[src/rtl/tri_count_monitor.sv]
// tri_count_monitor: receive-side checker for an up/down triangle counter.
// Acquires lock on the sample sequence, recovers the count direction, flags
// peaks/troughs, counts completed triangles and counts sequence errors.
//
// Ports:
//   clock        in   rising-edge clock
//   clear        in   synchronous active-high reset, highest priority
//   sample_valid in   sample is presented this cycle
//   sample       in   counter value (WIDTH)
//   locked       out  sequence acquired
//   dir          out  0 = up, 1 = down (0 when not locked)
//   peak         out  pulse: matched sample == MAX
//   trough       out  pulse: matched sample == 0
//   err          out  pulse: mismatch while locked
//   lost         out  pulse: lock dropped after ERR_LIMIT consecutive misses
//   err_count    out  saturating mismatch count (8 bits)
//   cycles       out  completed triangles, wrapping (CYC_W bits)
module tri_count_monitor #(
  parameter int unsigned WIDTH     = 4,
  parameter int unsigned ERR_LIMIT = 3,
  parameter int unsigned CYC_W     = 16
) (
  input  logic             clock,
  input  logic             clear,
  input  logic             sample_valid,
  input  logic [WIDTH-1:0] sample,
  output logic             locked,
  output logic             dir,
  output logic             peak,
  output logic             trough,
  output logic             err,
  output logic             lost,
  output logic [7:0]       err_count,
  output logic [CYC_W-1:0] cycles
);

  localparam int unsigned MISS_W = $clog2(ERR_LIMIT + 1);
  localparam int unsigned EXT_W  = WIDTH + 1;
  localparam logic [WIDTH-1:0] MAX_V  = '1;
  localparam logic [WIDTH-1:0] ZERO_V = '0;

  typedef enum logic [1:0] {
    S_EMPTY  = 2'd0,
    S_ONE    = 2'd1,
    S_LOCKED = 2'd2
  } state_e;

  state_e              state_q, state_d;
  logic [WIDTH-1:0]    last_q, last_d;
  logic [MISS_W-1:0]   miss_q, miss_d;
  logic                locked_q, locked_d;
  logic                dir_q, dir_d;
  logic                peak_q, peak_d;
  logic                trough_q, trough_d;
  logic                err_q, err_d;
  logic                lost_q, lost_d;
  logic [7:0]          err_count_q, err_count_d;
  logic [CYC_W-1:0]    cycles_q, cycles_d;

  // Neighbour tests done one bit wider so MAX+1 / 0-1 never alias a real value.
  logic [EXT_W-1:0]    last_ext, sample_ext;
  logic                step_up, step_dn;
  logic [WIDTH-1:0]    expect_v;
  logic [MISS_W-1:0]   miss_inc;

  assign last_ext   = {1'b0, last_q};
  assign sample_ext = {1'b0, sample};
  assign step_up    = (sample_ext == last_ext + EXT_W'(1));
  assign step_dn    = (sample_ext + EXT_W'(1) == last_ext);
  assign miss_inc   = miss_q + MISS_W'(1);

  // Predicted next value of the triangle while locked.
  always_comb begin
    expect_v = ZERO_V;
    if (last_q == MAX_V)       expect_v = MAX_V - WIDTH'(1);
    else if (last_q == ZERO_V) expect_v = WIDTH'(1);
    else if (dir_q)            expect_v = last_q - WIDTH'(1);
    else                       expect_v = last_q + WIDTH'(1);
  end

  // State register and registered outputs.
  always_ff @(posedge clock) begin
    state_q     <= state_d;
    last_q      <= last_d;
    miss_q      <= miss_d;
    locked_q    <= locked_d;
    dir_q       <= dir_d;
    peak_q      <= peak_d;
    trough_q    <= trough_d;
    err_q       <= err_d;
    lost_q      <= lost_d;
    err_count_q <= err_count_d;
    cycles_q    <= cycles_d;
  end

  // Next-state and output logic; clear folded in so it overrides everything.
  always_comb begin
    state_d     = state_q;
    last_d      = last_q;
    miss_d      = miss_q;
    dir_d       = dir_q;
    peak_d      = 1'b0;
    trough_d    = 1'b0;
    err_d       = 1'b0;
    lost_d      = 1'b0;
    err_count_d = err_count_q;
    cycles_d    = cycles_q;

    if (clear) begin
      state_d     = S_EMPTY;
      last_d      = ZERO_V;
      miss_d      = '0;
      dir_d       = 1'b0;
      err_count_d = '0;
      cycles_d    = '0;
    end else if (sample_valid) begin
      unique case (state_q)
        S_EMPTY: begin
          last_d = sample;
          if (sample == ZERO_V) begin
            state_d = S_LOCKED;
            dir_d   = 1'b0;
          end else if (sample == MAX_V) begin
            state_d = S_LOCKED;
            dir_d   = 1'b1;
          end else begin
            state_d = S_ONE;
          end
        end
        S_ONE: begin
          last_d = sample;
          if (step_up || step_dn) begin
            state_d = S_LOCKED;
            // Endpoints fix the direction regardless of the approach.
            if (sample == MAX_V)       dir_d = 1'b1;
            else if (sample == ZERO_V) dir_d = 1'b0;
            else                       dir_d = step_dn;
          end
        end
        S_LOCKED: begin
          // Prediction free-runs on the expected value whether or not it matched.
          last_d = expect_v;
          if (expect_v == MAX_V)       dir_d = 1'b1;
          else if (expect_v == ZERO_V) dir_d = 1'b0;
          if (sample == expect_v) begin
            miss_d = '0;
            if (sample == MAX_V) peak_d = 1'b1;
            if (sample == ZERO_V) begin
              trough_d = 1'b1;
              cycles_d = cycles_q + CYC_W'(1);
            end
          end else begin
            err_d = 1'b1;
            if (err_count_q != 8'hFF) err_count_d = err_count_q + 8'd1;
            if (miss_inc == MISS_W'(ERR_LIMIT)) begin
              lost_d  = 1'b1;
              miss_d  = '0;
              state_d = S_EMPTY;
              dir_d   = 1'b0;
            end else begin
              miss_d = miss_inc;
            end
          end
        end
        default: begin
          state_d = S_EMPTY;
          dir_d   = 1'b0;
        end
      endcase
    end

    locked_d = (state_d == S_LOCKED);
  end

  assign locked    = locked_q;
  assign dir       = dir_q;
  assign peak      = peak_q;
  assign trough    = trough_q;
  assign err       = err_q;
  assign lost      = lost_q;
  assign err_count = err_count_q;
  assign cycles    = cycles_q;

endmodule

[config.mk]
export PLATFORM = asap7
export DESIGN_NAME = tri_count_monitor
export DESIGN_NICKNAME = d
export VERILOG_FILES = /design/src/rtl/tri_count_monitor.sv
export SDC_FILE = /design/constraint.sdc
export NUM_CORES = 1
export LEC_CHECK = 0
export BUFFER_PORTS_ARGS = -buffer_cell BUFx2_ASAP7_75t_R
export CAP_MARGIN = 0
export CELL_PAD_IN_SITES_DETAIL_PLACEMENT = 1
export CELL_PAD_IN_SITES_GLOBAL_PLACEMENT = 2
export CORE_MARGIN = 0.75
export CORE_UTILIZATION = 38
export CORNER = TC
export DETAILED_ROUTE_END_ITERATION = 16
export PLACE_DENSITY_LB_ADDON = 0.1
export SLEW_MARGIN = 5
export SYNTH_ARGS = -nofsm -noshare
export SYNTH_HDL_FRONTEND = slang
export SYNTH_SLANG_ARGS = --single-unit
export TNS_END_PERCENT = 100
[constraint.sdc]
# times in ps, capacitances in fF
create_clock -name clock -period 560 [get_ports clock]
set_input_delay 0 -clock clock [delete_from_list [all_inputs] [get_ports clock]]
set_output_delay 0 -clock clock [all_outputs]
set_load 10 [all_outputs]
==> impl_metrics.env <==
export IMPL_status="completed"
export IMPL_worstMarginPinSlew_ps=178
export IMPL_critPathSlowestCell="FAx1"
export IMPL_peakVddDrop_v=0.00115
export IMPL_synth_cell_type_count=41
export IMPL_wl_per_cell_um=1.77
export IMPL_synth_area_top_cells="DFFHQNx1 30%, OAI21x1 6.2%, INVx1 5.4%"
export IMPL_yosys_area_top_type="DFFHQNx1"
export IMPL_rows=36
export IMPL_clk_pin_slew_ps=33
export IMPL_end_kind="register"
export IMPL_fin_crit_sh=0.890
export IMPL_syn_nets=313
export IMPL_fin_cells=406
export IMPL_syn_to_final_growth_pct=8.89
export IMPL_overflow=0
export IMPL_firstDrtPassIters=3
export IMPL_final_layout_size_suffix_gt1_frac=0.329
export IMPL_hold_path_class="input pin to register"
export IMPL_grt_start_max_net_pins=26
export IMPL_final_cell_mix="46 x INVx1, 46 x BUFx2, 38 x DFFHQNx1"
export IMPL_finalSetupTns_ps=0
export IMPL_port_buffers=36
export IMPL_dpl_hpwl_um=534
export IMPL_grt_pass1_wl_mm=1.19
export IMPL_stdcell_area_um2=40.7
export IMPL_path_cells="FAx1, INVx1, AOI211x1, AO221x1, AO211x2, OR4x1, XNOR2x2, AND2x2"
export IMPL_timing_hold_ws_ps=7.25
export IMPL_slowest_delay_ps=113
export IMPL_start_util=0.389
export IMPL_die_w_um=11.4
export IMPL_crit_arrival_ps=540
export IMPL_ys_ff_latch=38
export IMPL_drv_slew=0
export IMPL_finalSetupViolations=0
export IMPL_syn_avg_cell_area_um2=0.123
export IMPL_clock_latency_ps=52
export IMPL_antenna_cells=0
export IMPL_placed_cells=395
export IMPL_drc=0
export IMPL_hold_violations=0
export IMPL_netlist_instances=305
export IMPL_fp_dieArea_um2=130
export IMPL_nets=343
export IMPL_cts_buffers=5
export IMPL_drt_iter0_drc=45
export IMPL_critPathMaxFanout=18
export IMPL_clock_path_buffers=2
export IMPL_routed_wl_um=720
export IMPL_powerDensity_mw_per_mm2=4010
export IMPL_netlist_area_leader_share=0.296
export IMPL_clock_skew_ps=4.63
export IMPL_yosys_warnings=1
export IMPL_grt_setup_unrepaired="false"
export IMPL_grt_pass1_vias=2652
export IMPL_ioPinCount=37
export IMPL_ys_async_sr_fraction=0
export IMPL_cap_violations=0
export IMPL_fin_crit_ps=498
export IMPL_slew_headroom=0.444
export IMPL_synth_seq_area_share=0.296
export IMPL_dominantRegCellSynth="DFFHQNx1"
export IMPL_cp_required_ps=601
export IMPL_cts_tree="built"
export IMPL_critPathLaunchType="register"
export IMPL_hold_path_depth=4
export IMPL_dieHeight_um=11.4
export IMPL_ant_nets=0
export IMPL_cts_root_buffer="BUFx2"
export IMPL_gp_congestion=0.514
export IMPL_r2r_cells=8
export IMPL_path_delay_family="simple AND/OR/NAND/NOR gates"
export IMPL_vias=2663
export IMPL_detail_route_vias_per_cell=6.56
export IMPL_crit_cells=8
export IMPL_clock_sinks=38
export IMPL_maxClockFrequency_mhz=2010
export IMPL_htree_num_levels=2
export IMPL_post_cts_resized=0
export IMPL_grtUsageTotal=0.0685
export IMPL_placed_area_um2=39.9
export IMPL_core_area_um2=96.1
export IMPL_p_leak_nw=34.9
export IMPL_synthesis_area_um2=37.4
export IMPL_worst_path_buf_inv=1
export IMPL_crit_type="register to register"
## per-stage QoR
stage                     power, W  setup slack (ps)  utilization
final                     0.000163              61.5        0.424
after global routing      0.000169              40.0        0.424
after CTS                 0.000165              57.7        0.424
after detailed placement  0.000129              62.0        0.415
after global placement    0.000129              67.9        0.415
after floorplan           0.000127               117            -
## synth_stat cells, types with 3 or more instances
master / number
INVx1: 46
DFFHQNx1: 38
OR3x1: 22
OAI21x1: 20
AND3x1: 18
AND2x2: 17
NOR2x1: 15
NAND2x1: 12
AND4x1: 11
OR2x2: 11
BUFx6f: 10
OR4x1: 10
AOI21x1: 8
BUFx2: 8
OA211x2: 7
OA21x2: 7
XNOR2x2: 7
AO21x1: 6
AOI211x1: 5
AO211x2: 3
## path summary, 6_finish.rpt
path | from | endpoint | slack, ps
max | dir | cycles[4] | 62
max reg2reg | dir | cycles[4] | 62
min reg2reg | cycles[14] | cycles[14] | 58
min | clear | err_count[5] | 7
## power by group
part	internal [W]	leakage, nW	switching [W]
clock network	0.0000125	0.477	0.0000255
logic	0.0000170	26.0	0.0000225
registers	0.0000820	8.37	0.00000393
total	0.000111	34.9	0.0000519
## repair_timing
item / in CTS / in global routing
endpoints found under the setup margin: 0 / 0
setup buffers: 0 / 0
hold buffers: 5 / 0
endpoints found under the hold margin: 13 / 0
## registers in the layout (all words and copies together), names as in the netlist
register   flops
miss_q         2
peak           1
last_q         4
cycles        16
err_count      8
lost           1
locked         1
dir            1
err            1
state_q        2
trough         1
## per-layer routing
layer	routed length (µm)	vias to the layer above	share of wire	track usage
M7	0	-	0	0
M6	0	0	0	0
M5	15	0	0.021	0.0165
M4	40	19	0.056	0.0171
M3	352	93	0.49	0.143
M2	311	1461	0.43	0.154
M1	-	1090	-	-
## layout make-up
cell class / instances / area, µm²
Fill cell: 652 / 55.3
Sequential cell: 38 / 11.1
Clock buffer: 6 / 0.481
Tap cell: 72 / 2.10
Timing Repair Buffer: 43 / 3.16
Multi-Input combinational cell: 199 / 21.7
Inverter: 48 / 2.22
## kinds of logic after synthesis
family / count (synthesis) / synth area share
DFF: 38 / 0.296
AOI/OAI and AO/OA: 65 / 0.223
xor gates and xnor gates: 9 / 0.0390
buffers and inverters: 68 / 0.124
and+or+nand+nor: 124 / 0.312
adders and majority gates: 1 / 0.00546
## worst min-delay path, delay by kind of cell
family / cells / cell delay (ps)
AO/OA/AOI/OAI: 1 / 16
buffers and inverters: 3 / 57
Note: power is estimated with default switching activity, not from simulation.
